[src/rtl/checkers_pkg.sv]
// Shared definitions for the checkers victory path.
//   game_state_t : IDLE=0, PLAY=1, P1_WIN=2, P2_WIN=3 (matches game_state port)
//   PLAYER1/PLAYER2 : encodings used by turn and capture_victim
//   COUNT_W / TIME_W : pawn counter and turn timer widths
package checkers_pkg;

  localparam int unsigned COUNT_W = 4;
  localparam int unsigned TIME_W  = 6;

  localparam logic PLAYER1 = 1'b0;
  localparam logic PLAYER2 = 1'b1;

  typedef enum logic [1:0] {
    ST_IDLE   = 2'd0,
    ST_PLAY   = 2'd1,
    ST_P1_WIN = 2'd2,
    ST_P2_WIN = 2'd3
  } game_state_t;

endpackage

[src/rtl/turn_timer.sv]
// Per-turn countdown.
//   clk, reset_n : clock, synchronous active-low reset (loads TURN_SECONDS)
//   reload       : load TURN_SECONDS (wins over tick)
//   tick         : once-per-second pulse
//   enable       : counting allowed (game in play, not frozen)
//   time_left    : seconds remaining in the current turn
//   expired      : tick arrived while already at 0 (never when TURN_SECONDS is 0)
module turn_timer
  import checkers_pkg::*;
#(
  parameter int unsigned TURN_SECONDS = 30
) (
  input  logic              clk,
  input  logic              reset_n,
  input  logic              reload,
  input  logic              tick,
  input  logic              enable,
  output logic [TIME_W-1:0] time_left,
  output logic              expired
);

  localparam logic [TIME_W-1:0] RELOAD_VAL = TIME_W'(TURN_SECONDS);

  always_ff @(posedge clk) begin
    if (!reset_n) begin
      time_left <= RELOAD_VAL;
    end else if (reload) begin
      time_left <= RELOAD_VAL;
    end else if (enable && tick && (time_left != '0)) begin
      time_left <= time_left - TIME_W'(1);
    end
  end

  assign expired = enable && tick && (time_left == '0) && (TURN_SECONDS != 0);

endmodule

[src/rtl/victory_detector.sv]
// Checkers game-state tracker driving the victory screen winner flags.
//   clk, reset_n       : clock, synchronous active-low reset
//   new_game           : restart into PLAY with full reload, Player 1 to move
//   capture_valid      : one pawn captured this cycle, owner on capture_victim
//   move_done          : mover finished; toggles turn and reloads the timer
//   sec_tick           : once-per-second pulse for the turn countdown
//   Player_1_v/_2_v    : registered winner flags, held until new_game
//   p1_count/p2_count  : pawns remaining per player
//   turn               : 0 = Player 1 to move, 1 = Player 2
//   time_left          : seconds left in the current turn
//   game_state         : IDLE/PLAY/P1_WIN/P2_WIN
//   illegal_capture    : one-cycle pulse when a capture of the mover's own pawn is rejected
module victory_detector
  import checkers_pkg::*;
#(
  parameter int unsigned PAWNS        = 12,
  parameter int unsigned TURN_SECONDS = 30
) (
  input  logic                clk,
  input  logic                reset_n,
  input  logic                new_game,
  input  logic                capture_valid,
  input  logic                capture_victim,
  input  logic                move_done,
  input  logic                sec_tick,
  output logic                Player_1_v,
  output logic                Player_2_v,
  output logic [COUNT_W-1:0]  p1_count,
  output logic [COUNT_W-1:0]  p2_count,
  output logic                turn,
  output logic [TIME_W-1:0]   time_left,
  output logic [1:0]          game_state,
  output logic                illegal_capture
);

  localparam logic [COUNT_W-1:0] FULL = COUNT_W'(PAWNS);

  game_state_t        state, state_next;
  logic [COUNT_W-1:0] p1_next, p2_next, victim_count;
  logic               turn_next, illegal_next;
  logic               in_play, legal_cap, win_cap, timeout;
  logic               timer_enable, timer_reload;

  // Decode kept outside the main next-state block so the timer's expired
  // feedback does not form a loop through a single process.
  assign in_play      = (state == ST_PLAY) && !new_game;
  assign legal_cap    = in_play && capture_valid && (capture_victim != turn);
  assign victim_count = (capture_victim == PLAYER2) ? p2_count : p1_count;
  assign win_cap      = legal_cap && (victim_count == COUNT_W'(1));
  // A winning capture freezes the timer even if a tick arrives in the same cycle.
  assign timer_enable = in_play && !win_cap;
  assign timer_reload = new_game || (in_play && !win_cap && !timeout && move_done);

  turn_timer #(
    .TURN_SECONDS (TURN_SECONDS)
  ) u_turn_timer (
    .clk       (clk),
    .reset_n   (reset_n),
    .reload    (timer_reload),
    .tick      (sec_tick),
    .enable    (timer_enable),
    .time_left (time_left),
    .expired   (timeout)
  );

  always_ff @(posedge clk) begin
    if (!reset_n) begin
      state           <= ST_IDLE;
      p1_count        <= FULL;
      p2_count        <= FULL;
      turn            <= PLAYER1;
      illegal_capture <= 1'b0;
      Player_1_v      <= 1'b0;
      Player_2_v      <= 1'b0;
    end else begin
      state           <= state_next;
      p1_count        <= p1_next;
      p2_count        <= p2_next;
      turn            <= turn_next;
      illegal_capture <= illegal_next;
      Player_1_v      <= (state_next == ST_P1_WIN);
      Player_2_v      <= (state_next == ST_P2_WIN);
    end
  end

  always_comb begin
    state_next   = state;
    p1_next      = p1_count;
    p2_next      = p2_count;
    turn_next    = turn;
    illegal_next = 1'b0;

    if (new_game) begin
      state_next = ST_PLAY;
      p1_next    = FULL;
      p2_next    = FULL;
      turn_next  = PLAYER1;
    end else if (state == ST_PLAY) begin
      illegal_next = capture_valid && (capture_victim == turn);
      if (win_cap) begin
        if (capture_victim == PLAYER2) begin
          p2_next    = '0;
          state_next = ST_P1_WIN;
        end else begin
          p1_next    = '0;
          state_next = ST_P2_WIN;
        end
      end else if (timeout) begin
        state_next = (turn == PLAYER2) ? ST_P1_WIN : ST_P2_WIN;
      end else begin
        // Capture is judged against the pre-toggle turn, so both apply together.
        if (legal_cap && (victim_count != '0)) begin
          if (capture_victim == PLAYER2) p2_next = p2_count - COUNT_W'(1);
          else                           p1_next = p1_count - COUNT_W'(1);
        end
        if (move_done) turn_next = ~turn;
      end
    end
  end

  assign game_state = state;

endmodule

[config.mk]
export PLATFORM = ihp-sg13g2
export DESIGN_NAME = victory_detector
export DESIGN_NICKNAME = d
export VERILOG_FILES = /design/src/rtl/checkers_pkg.sv /design/src/rtl/turn_timer.sv /design/src/rtl/victory_detector.sv
export SDC_FILE = /design/constraint.sdc
export NUM_CORES = 1
export LEC_CHECK = 0
export BUFFER_PORTS_ARGS = -buffer_cell sg13g2_buf_2
export CAP_MARGIN = 20
export CORE_AREA = 20 20 85 88
export DETAILED_ROUTE_END_ITERATION = 12
export DIE_AREA = 0 0 105 108
export GPL_TIMING_DRIVEN = 0
export PLACE_DENSITY = 0.77
export SYNTH_ARGS = -nofsm -noshare
export SYNTH_HDL_FRONTEND = slang
export SYNTH_SLANG_ARGS = --single-unit
[constraint.sdc]
create_clock -name clk -period 1.46 [get_ports clk]
set_input_delay 0.438 -clock clk [delete_from_list [all_inputs] [get_ports clk]]
set_output_delay 0.438 -clock clk [all_outputs]
set_load 0.01 [all_outputs]
==> Yosys cells after proc, flatten, opt, wreduce, memory -nomap -nowiden <==
Index checks and enable logic that the tools add are counted.
{ "classes": {"add_sub_neg": 3, "eq_ne": 11, "muxes": 17, "bitwise": 5, "reduce_logical": 26} }
{ "ops": {"columns": ["op", "count"], "rows": [
  ["4-bit two-way mux", 11],
  ["1-bit logical AND", 12],
  ["5-bit AND reduction", 2],
  ["2-bit two-way mux", 4],
  ["4-bit by 1-bit subtractor with 4-bit output, second input constant", 2],
  ["6-bit zero test", 1],
  ["2-bit != test, second input constant", 3],
  ["3-bit != test, second input constant", 2],
  ["6-bit nonzero test", 1],
  ["6-bit by 1-bit subtractor with 6-bit output, second input constant", 1],
  ["1-bit NOT", 5],
  ["2-bit == test, second input constant", 2],
  ["4-bit by 1-bit == test with 1-bit output, second input constant", 1],
  ["4-bit AND reduction", 1],
  ["4-bit nonzero test", 1],
  ["2-bit OR reduction", 2],
  ["1-bit zero test", 3],
  ["3-bit OR reduction", 1],
  ["2-bit by 1-bit == test with 1-bit output, second input constant", 1],
  ["1-bit two-way mux", 2],
  ["2-bit nonzero test", 1],
  ["1-bit == test", 1],
  ["1-bit logical OR", 1],
  ["1-bit != test", 1]
]} }
{ "totals": {"reg_bits": 20, "inputBits": 7, "out_inout_bits": 20, "wordCells": 70} }

==> Longest topological paths before layout <==
Gate-level depths: netlist of run 1.
{ "logic_depth": {"word_depth": 14, "ltp_mapped": 6} }

==> By module <==
Synthesis of run 1 repeated with hierarchy kept, for this count alone.
{ "unflattened": {"hier_cells": 123, "area_unflattened_um2": 2037.5} }
{ "by_module_without_submodules": {"columns": ["module", "n_inst", "cells_per_inst", "area_per_inst_um2", "seq_area_each_um2"], "rows": [
  ["victory_detector", 1, 91, 1471.4, 685.8],
  ["turn_timer", 1, 32, 566.1, 293.9]
]} }

==> Least setup slack after synthesis of run 1 <==
OpenSTA, ideal clock, no wires.
{ "synth_path": {"path_type": "input -> register", "start": "in capture_victim", "end": "reg u_turn_timer.time_left[0]", "arrival_time_ns": 1.151, "slack_ns": 0.170, "stages": 6, "path_buffers": 1, "cell_sequence": "nor2b_1 -> a21o_1 -> and3_1 -> buf_2 -> o21ai_1 -> a221oi_1"} }
{ "synth_via": {"elab_chain_cells": 12, "elab_cells_between_ends": 15} }
{ "synth_rtl": {"columns": ["element", "line", "source"], "rows": [
  ["start, declared", "victory_detector.sv:23", "input logic capture_victim,"],
  ["4-bit two-way mux / 1-bit != test (equally long branches)", "victory_detector.sv:48, victory_detector.sv:47", null],
  ["4-bit by 1-bit == test with 1-bit output / 1-bit logical AND (equally long branches)", "victory_detector.sv:49, victory_detector.sv:47", null],
  ["1-bit logical AND *", "victory_detector.sv:49", "assign win_cap = legal_cap && (victim_count == COUNT_W'(1));"],
  ["1-bit zero test *", "victory_detector.sv:51, victory_detector.sv:52", null],
  ["1-bit logical AND *", "victory_detector.sv:51, victory_detector.sv:52", null],
  ["1-bit logical AND", "turn_timer.sv:29, turn_timer.sv:34", null],
  ["1-bit logical AND", "turn_timer.sv:34", "assign expired = enable && tick && (time_left == '0) && (TURN_SECONDS != 0);"],
  ["1-bit zero test", "victory_detector.sv:52", "assign timer_reload = new_game || (in_play && !win_cap && !timeout && move_done);"],
  ["1-bit logical AND (2 in series)", "victory_detector.sv:52", null],
  ["1-bit logical OR", "victory_detector.sv:52", null],
  ["2-bit OR reduction (no source line)", null, null],
  ["end signal, assigned", "turn_timer.sv:30", "time_left <= time_left - TIME_W'(1);"],
  ["end, declared", "turn_timer.sv:18", "output logic [TIME_W-1:0] time_left,"]
]} }
Mark *: on every way between the ends. The rest lies on a longest branch, timed or not.
A chain may end at the register's enable or synchronous reset.

==> Worst setup path after layout of run 1 <==
{ "layout_path": {"start": "reg u_turn_timer.time_left[1]", "end": "reg p1_count[1]"} }
{ "layout_via": {"elab_chain_cells": 4, "elab_cells_between_ends": 5} }
{ "layout_rtl": {"columns": ["element", "line", "source"], "rows": [
  ["6-bit zero test *", "turn_timer.sv:34", null],
  ["1-bit logical AND *", "turn_timer.sv:34", null],
  ["3-bit != test (no source line) / 2-bit != test (equally long branches)", null, null],
  ["5-bit AND reduction (no source line) *", null, null],
  ["end signal, assigned", "victory_detector.sv:77", "p1_count <= p1_next;"],
  ["end, declared", "victory_detector.sv:28", "output logic [COUNT_W-1:0] p1_count,"]
]} }
Marks and branches as above.

==> flow_summary.json, run 1 <==
{
  "outcome": "completed",
  "cts-htree-levels": 2,
  "cts_root_buffer": "buf_2",
  "core.rowCount": 17,
  "area_delta_synth_final_pct": 21.4,
  "ios": 27,
  "drt-initial-drc-count": 65,
  "tightest_slew_ps": 264,
  "ys_seq_area_frac": 0.456,
  "grtUsagemetal2": 0.147,
  "post-route-period-util": 0.949,
  "worstPathArrival_ps": 1460,
  "start_util": 0.516,
  "place_ws_ps": -288,
  "slew_headroom": 0.895,
  "holdWs_ps": 338,
  "startpoint_type": "flop",
  "slew_violations": 0,
  "fin_tns_setup_ps": 0,
  "ys_ff_latch": 20,
  "io_buffers": 26,
  "path_max_fanout": 8,
  "ys_top_cells_by_area": "dfrbpq_1, o21ai_1, a21oi_1, nand3_1, nand3b_1",
  "hold_violations": 0,
  "fmax_mhz": 722,
  "setup_violations": 0,
  "peakVddDrop_mv": 2.63,
  "dp_hpwl_mm": 3.33,
  "drv_cap": 0,
  "fillers": 234,
  "fin_cells": 189,
  "p_per_area_nw_per_um2": 363,
  "yosys.area_share.simple": 0.318,
  "synth_top_flop_cell": "dfrbpq_1",
  "finalClockSkew_ps": 7.29,
  "clk_pin_slew_ps": 60,
  "place_congestion": 0.477,
  "die_x_um": 105,
  "clkSinkCount": 20,
  "core_area_um2": 4160,
  "synthXorXnorAreaFrac": 0.00676,
  "cts_tree": "built",
  "die_y_um": 108,
  "drt-total-wl_mm": 4.25,
  "gr-total-overflow": 0,
  "hold_class": "reg -> reg",
  "layout-drive-gt1-share": 0.238,
  "fin_ws_ps": 74.8,
  "clkLatencyLatePin_ps": 200,
  "antenna_found_initial": 0,
  "syn_area_um2": 2150,
  "synth_comb_area_leader": "simple AND/OR/NAND/NOR gates",
  "postRouteAntennaNets": 0,
  "final_common_cell": "buf_2",
  "layout_common_cells": "buf_2, dfrbpq_1, tiehi, o21ai_1, a21oi_1",
  "end_kind": "flop",
  "grt_start_max_net_pins": 9,
  "remaining_drc_errors": 0,
  "insertedDiodeCount": 0,
  "vias": 1146,
  "cts_buffer_depth": 2,
  "grt.total_usage": 0.0551,
  "use_metal3": 0.0806,
  "yosys-mux-area-fraction": 0.00845,
  "synth_compound_area_frac": 0.174,
  "n_tap_cell": 0,
  "wl_per_cell_um": 22.5,
  "cp.required_ps": 1540,
  "grt_pass1_wl_mm": 6.93,
  "syn_inst": 135,
  "busiest_layer": "Metal2",
  "yosysTopAreaCellShare": 0.456,
  "via_per_inst": 6.06,
  "place_inst": 183,
  "timing.final.crit_period_ps": 1390,
  "grt_util_metal4": 0,
  "path_class": "reg -> reg",
  "p_leak_nw": 105,
  "drv_fanout": 0,
  "rsz0062_at_grt": "no",
  "yosys.area.top_type": "dfrbpq_1",
  "drtPass1Iterations": 4,
  "ys_warn_count": 1,
  "fin_nets": 198,
  "cts_buffers": 5,
  "dieArea_um2": 11300,
  "syn_avg_cell_area_um2": 15.9,
  "first_global_vias": 1145,
  "synth_cell_types": 27
}
final timing paths:
| check | from | end | slack [ps] | depth (start not counted) |
|---|---|---|---|---|
| max | u_turn_timer.time_left[1] | p1_count[1] | 70 | 6 |
| min | u_turn_timer.time_left[5] | u_turn_timer.time_left[5] | 340 | 1 |
| max reg2reg | u_turn_timer.time_left[1] | p1_count[1] | 70 | 6 |
| min reg2reg | u_turn_timer.time_left[5] | u_turn_timer.time_left[5] | 340 | 1 |
cells in the mapped netlist (all sizes together) (4+ instances only):
| cell type | instances |
|---|---|
| nand3 | 10 |
| nand2b | 7 |
| nand4 | 4 |
| nand3b | 7 |
| a221oi | 4 |
| dfrbpq | 20 |
| o21ai | 17 |
| nor2 | 8 |
| or4 | 5 |
| nor3 | 9 |
| or3 | 4 |
| a21oi | 13 |
| inv | 8 |
worst max-delay path: stages, from the launching register on:
cell and delay [ps]:
dfrbpq_1 220, or4_1 270, or3_1 210, nor3_2 150, buf_1 200, or4_1 140
a221oi_1 70
power by group:
group / internal [W] / switching (W) / total, W
clock network: 0.0000681 / 0.000113 / 0.000181
logic: 0.0000183 / 0.0000320 / 0.0000503
registers: 0.000710 / 0.00000369 / 0.000714
total: 0.000797 / 0.000148 / 0.000945
state kept, by name, summed over array words and instances, names as in the netlist:
register and cells:
u_turn_timer.time_left 6, p1_count 4, p2_count 4, game_state 2
Player_1_v 1, Player_2_v 1, illegal_capture 1, turn 1
logic make-up (layout without fill, tap and decap cells):
group / after synthesis / count (layout)
and+or+nand+nor: 64 / 64
muxes: 1 / 1
AOI/OAI and AO/OA: 37 / 37
buffers and inverters: 11 / 46
xor gates and xnor gates: 1 / 1
DFF: 20 / 20
other: 1 / 20
timing repair:
item                                    CTS  global route
pin swaps                                 1             0
hold buffers                              0             0
endpoints found under the setup margin    6             8
setup buffers                             1             0
resized for setup                         0             4
layer usage:
metal / vias to the layer above / share of wire / routed length [um]
Metal4: 0 / 0.016 / 69
Metal2: 530 / 0.58 / 2450
Metal5: - / 0 / 0
Metal1: 602 / - / -
Metal3: 14 / 0.41 / 1730
layout make-up:
type | instances | area [um^2] | share of cell area
multi-input cells | 103 | 1100 | 0.421
plain buffers | 3 | 27.2 | 0.0104
flip-flops and latches | 20 | 980 | 0.376
inverters | 8 | 43.5 | 0.0167
tie cells | 20 | 145 | 0.0557
repair buffers | 30 | 269 | 0.103
clock buffers | 5 | 45.4 | 0.0174
per-stage QoR:
stage	total power, W	utilization	area, um^2
after CTS	0.000952	0.624	2600
after global routing	0.000975	0.626	2610
after detailed placement	0.000774	0.611	2540
final	0.000945	0.626	2610
after floorplan	0.000755	-	2290
after global placement	0.000773	0.606	2520
Note: power is estimated with default switching activity, not from simulation.
==> run 2: changes to the inputs <==
--- a/config.mk
+++ b/config.mk
@@ -7,9 +7,9 @@
 export LEC_CHECK = 0
 export BUFFER_PORTS_ARGS = -buffer_cell sg13g2_buf_2
 export CAP_MARGIN = 20
-export CORE_AREA = 20 20 85 88
+export CORE_AREA = 18 18 83 86
 export DETAILED_ROUTE_END_ITERATION = 12
-export DIE_AREA = 0 0 105 108
+export DIE_AREA = 0 0 101 104
 export GPL_TIMING_DRIVEN = 0
 export PLACE_DENSITY = 0.77
 export SYNTH_ARGS = -nofsm -noshare
==> flow_summary.json, run 2 (synthesis gave the netlist of run 1 again) <==
{
  "ios": 27,
  "worstPathArrival_ps": 1460,
  "drv_fanout": 0,
  "path_delay_family": "compound AO/OA/AOI/OAI gates",
  "core_area_um2": 4130,
  "dp_hpwl_mm": 3.29,
  "min_from": "u_turn_timer.time_left[5]",
  "critPathBufInv": 3,
  "rsz0062_at_grt": "no",
  "min_path_cells": 1,
  "max_stage_delay_ps": 190,
  "drt-total-wl_mm": 4.28,
  "regToRegSetupSlack_ps": 150,
  "cts_root_buffer": "buf_2",
  "clkLatencyLatePin_ps": 200,
  "hold_class": "reg -> reg",
  "slew_violations": 0,
  "timing.final.crit_period_ps": 1400,
  "largest_registers": "u_turn_timer.time_left (6), p1_count (4), p2_count (4)",
  "drtPass1Iterations": 4,
  "p_int_w": 0.000797,
  "drv_cap": 0,
  "path_class": "in -> reg",
  "peakVddDrop_mv": 2.22,
  "timing.critical_path.from": "capture_victim",
  "switching_share": 0.158,
  "start_util": 0.520,
  "p_per_area_nw_per_um2": 363,
  "n_tap_cell": 0,
  "postRouteAntennaNets": 0,
  "antenna_found_initial": 0,
  "fin_cells": 189,
  "worstReg2RegEnd": "p2_count[1]",
  "worst_path_max_delay_cell": "a21o_1",
  "pwr-share-seq": 0.755,
  "tightest_slew_ps": 275,
  "io_buffers": 26,
  "remaining_drc_errors": 0,
  "layout_common_cells": "buf_2, dfrbpq_1, tiehi, o21ai_1, a21oi_1",
  "die_y_um": 104,
  "path_max_fanout": 8,
  "multi_input_area_um2": 1100,
  "hold_violations": 0,
  "place_inst": 183,
  "largest_reg_flops": 6,
  "first_global_vias": 1161,
  "regMostFlops": "u_turn_timer.time_left",
  "fin_tns_setup_ps": 0,
  "startpoint_type": "input pin",
  "place_congestion": 0.467,
  "grt.total_usage": 0.0617,
  "metal2Wirelength_mm": 2.32,
  "dieArea_um2": 10500,
  "regArea_um2": 980,
  "die_x_um": 101,
  "wl_metal4_um": 208,
  "outcome": "completed",
  "wl_per_cell_um": 22.6,
  "cts_tree": "built",
  "whs_endpoint": "u_turn_timer.time_left[5]",
  "cts_buffer_depth": 2,
  "post-route-period-util": 0.960,
  "cts_hold_buffers": 0,
  "grt_pass1_wl_mm": 7.19,
  "fillers": 230,
  "fmax_mhz": 713,
  "insertedDiodeCount": 0,
  "reg2reg_from": "u_turn_timer.time_left[1]",
  "pwr-share-comb": 0.054,
  "setup_violations": 0,
  "gr-total-overflow": 0,
  "clk_pin_slew_ps": 60,
  "area_delta_synth_final_pct": 21.4,
  "cts_buffers": 5,
  "dr_wl_metal3_mm": 1.76,
  "cpMostUsedCell": "buf_2",
  "grt_start_max_net_pins": 9,
  "p_leak_nw": 105,
  "drt-initial-drc-count": 43,
  "via_per_inst": 6.18,
  "vias": 1168,
  "r2r_cells": 5,
  "layout-drive-gt1-share": 0.238,
  "clkSinkCount": 20,
  "slew_headroom": 0.890,
  "cts-htree-levels": 2,
  "clkPwrFrac": 0.191,
  "finalClockSkew_ps": 9.78,
  "final_common_cell": "buf_2",
  "crit_chain": "buf_2 > nor2b_1 > a21o_1 > and3_1 > buf_2 > buf_2 > o21ai_1 > a221oi_1",
  "core.rowCount": 17,
  "fin_nets": 198,
  "cp.required_ps": 1520,
  "holdWs_ps": 340,
  "end_kind": "flop",
  "switching_power_w": 0.000149
}
[run 2: layer usage]
| metal | track usage | part of all wire |
|---|---|---|
| Metal2 | 0.170 | 0.54 |
| Metal3 | 0.0892 | 0.41 |
| Metal5 | 0 | 0 |
| Metal4 | 0 | 0.049 |
[run 2: worst reg2reg max path: stages (launching register included)]
cell and delay (ps):
dfrbpq_1 220, or4_1 260, nor3_2 220, a21oi_1 180, mux2_1 150, a221oi_1 140
[run 2: worst max path at each step]
stage | end | slack, ps | cells past startpoint
6_report | u_turn_timer.time_left[0] | 60 | 8
5_1_grt | u_turn_timer.time_left[0] | 30 | 8
4_1_cts | u_turn_timer.time_left[0] | 20 | 8
3_5_place_dp | p1_count[2] | -290 | 8
3_3_place_gp | u_turn_timer.time_left[5] | -130 | 6
2_1_floorplan | u_turn_timer.time_left[0] | 170 | 6
[run 2: cell type report]
type                       count  share of cell area
multi-input combinational    103               0.420
sequential                    20               0.376
timing repair buffer          30               0.104
tie                           20              0.0557
clock buffer                   5              0.0174
inverter                       8              0.0167
buffer                         3              0.0104
[run 2: power groups by stage]
| stage | registers [W] | logic, W | clock network, W |
|---|---|---|---|
| 2_1_floorplan | 0.000726 | 0.0000294 | 0 |
| 3_3_place_gp | 0.000725 | 0.0000479 | 0 |
| 3_5_place_dp | 0.000725 | 0.0000489 | 0 |
| 4_1_cts | 0.000714 | 0.0000490 | 0.000189 |
| 5_1_grt | 0.000712 | 0.0000569 | 0.000215 |
| 6_report | 0.000714 | 0.0000507 | 0.000181 |
[run 2: what timing repair did]
action	CTS	global route
endpoints found under the hold margin	0	0
setup buffers	1	0
setup endpoints to repair	5	9
pin swaps	1	0
gates resized for setup	0	4
[run 2: per-stage QoR]
step | utilization | worst slack, ps | cell area [um^2] | total power (W)
after global placement | 0.610 | -131 | 2520 | 0.000773
after CTS | 0.628 | 17.8 | 2600 | 0.000952
after global routing | 0.631 | 28.8 | 2610 | 0.000985
final | 0.631 | 57.8 | 2610 | 0.000946
after detailed placement | 0.615 | -292 | 2540 | 0.000774
after floorplan | - | 170 | 2290 | 0.000755
==> run 3: changes to the inputs <==
--- a/config.mk
+++ b/config.mk
@@ -11,7 +11,7 @@
 export DETAILED_ROUTE_END_ITERATION = 12
 export DIE_AREA = 0 0 101 104
 export GPL_TIMING_DRIVEN = 0
-export PLACE_DENSITY = 0.77
+export PLACE_DENSITY = 0.81
 export SYNTH_ARGS = -nofsm -noshare
 export SYNTH_HDL_FRONTEND = slang
 export SYNTH_SLANG_ARGS = --single-unit
==> flow_summary.json, run 3 (synthesis gave the netlist of run 1 again) <==
{
  "worstPathArrival_ps": 1450,
  "postRouteAntennaNets": 0,
  "drt-initial-drc-count": 69,
  "drv_fanout": 0,
  "final_common_cell": "buf_2",
  "drtPass1Iterations": 4,
  "regToRegSetupSlack_ps": 100,
  "fillers": 228,
  "largest_reg_flops": 6,
  "cp.required_ps": 1540,
  "drt-total-wl_mm": 4.32,
  "timing.final.crit_period_ps": 1380,
  "finalClockSkew_ps": 7.26,
  "whs_endpoint": "u_turn_timer.time_left[5]",
  "cts-htree-levels": 2,
  "setup_violations": 0,
  "post-route-period-util": 0.943,
  "cts_buffers": 5,
  "layout_common_cells": "buf_2, dfrbpq_1, tiehi, o21ai_1, a21oi_1",
  "finalInstanceArea_um2": 2600,
  "path_class": "in -> reg",
  "hold_class": "reg -> reg",
  "slew_headroom": 0.891,
  "clkLatencyLatePin_ps": 190,
  "timing.critical_path.from": "new_game",
  "clkSinkCount": 20,
  "dieArea_um2": 10500,
  "peakVddDrop_mv": 5.60,
  "vias": 1166,
  "worstReg2RegEnd": "u_turn_timer.time_left[5]",
  "min_path_cells": 1,
  "place_congestion": 0.482,
  "cts_tree": "built",
  "core.rowCount": 17,
  "io_buffers": 26,
  "area_delta_synth_final_pct": 21.2,
  "layout-drive-gt1-share": 0.238,
  "path_max_fanout": 8,
  "fin_nets": 198,
  "wl_per_cell_um": 22.8,
  "ios": 27,
  "n_tap_cell": 0,
  "largest_registers": "u_turn_timer.time_left (6), p1_count (4), p2_count (4)",
  "gr-total-overflow": 0,
  "hold_violations": 0,
  "cts_buffer_depth": 2,
  "postPlaceCellArea_um2": 2540,
  "clk_pin_slew_ps": 60,
  "reg2reg_from": "u_turn_timer.time_left[1]",
  "insertedDiodeCount": 0,
  "r2r_cells": 5,
  "grt_start_max_net_pins": 9,
  "tightest_slew_ps": 273,
  "place_inst": 183,
  "via_per_inst": 6.17,
  "remaining_drc_errors": 0,
  "startpoint_type": "input pin",
  "fin_cells": 189,
  "grt.total_usage": 0.0605,
  "die_x_um": 101,
  "die_y_um": 104,
  "end_kind": "flop",
  "core_area_um2": 4130,
  "outcome": "completed",
  "slew_violations": 0,
  "drv_cap": 0,
  "cts_root_buffer": "buf_2",
  "p_leak_nw": 106,
  "first_global_vias": 1144,
  "dp_hpwl_mm": 3.37,
  "antenna_found_initial": 0,
  "fin_tns_setup_ps": 0,
  "fmax_mhz": 726,
  "regMostFlops": "u_turn_timer.time_left",
  "fin_total_pwr_w": 0.000943,
  "min_from": "u_turn_timer.time_left[5]",
  "grt_pass1_wl_mm": 7.01,
  "p_per_area_nw_per_um2": 362,
  "start_util": 0.520
}
## run 3: worst max-delay path: stages
cell and delay (ps):
buf_2 100, nand2b_1 120, nor3_1 160, nand3_1 150
buf_1 120, a21oi_1 200, and3_1 170
## run 3: area by class of cell
cell class / count / area, um^2 / share of cell area
inverters: 8 / 43.5 / 0.0167
tie cells: 20 / 145 / 0.0557
repair buffers: 30 / 270 / 0.104
plain buffers: 3 / 27.2 / 0.0105
clock buffers: 5 / 45.4 / 0.0174
flip-flops and latches: 20 / 980 / 0.376
multi-input cells: 103 / 1090 / 0.420
## run 3: per-layer routing
metal | routed length, um | vias up | track usage
Metal1 | - | 604 | -
Metal2 | 2460 | 529 | 0.174
Metal3 | 1700 | 33 | 0.0791
Metal4 | 157 | 0 | 0.00425
Metal5 | 0 | - | 0
## run 3: metrics by stage
step / worst slack, ps / hold WS [ps] / util
floorplan: 170 / 327 / -
global placement: -124 / 314 / 0.610
detailed placement: -274 / 329 / 0.615
CTS: 41.2 / 345 / 0.629
global route: -3.18 / 364 / 0.630
finish: 82.7 / 345 / 0.630
## run 3: power breakdown
part | internal [W] | total [W] | switching [W]
Clock | 0.0000681 | 0.000178 | 0.000110
Sequential | 0.000710 | 0.000714 | 0.00000364
Combinational | 0.0000181 | 0.0000500 | 0.0000319
## run 3: worst max path at each step
stage / slack, ps / endpoint / depth (start not counted)
final: 80 / u_turn_timer.time_left[5] / 7
after global routing: -3 / u_turn_timer.time_left[5] / 7
after CTS: 40 / u_turn_timer.time_left[5] / 8
after detailed placement: -270 / p1_count[2] / 8
after global placement: -120 / u_turn_timer.time_left[5] / 6
after floorplan: 170 / u_turn_timer.time_left[0] / 6
## run 3: repair_timing
| action | CTS | global route |
|---|---|---|
| hold buffers | 0 | 0 |
| setup buffers | 1 | 0 |
| pin swaps | 1 | 0 |
| setup endpoints to repair | 6 | 9 |
| gates resized for setup | 1 | 3 |
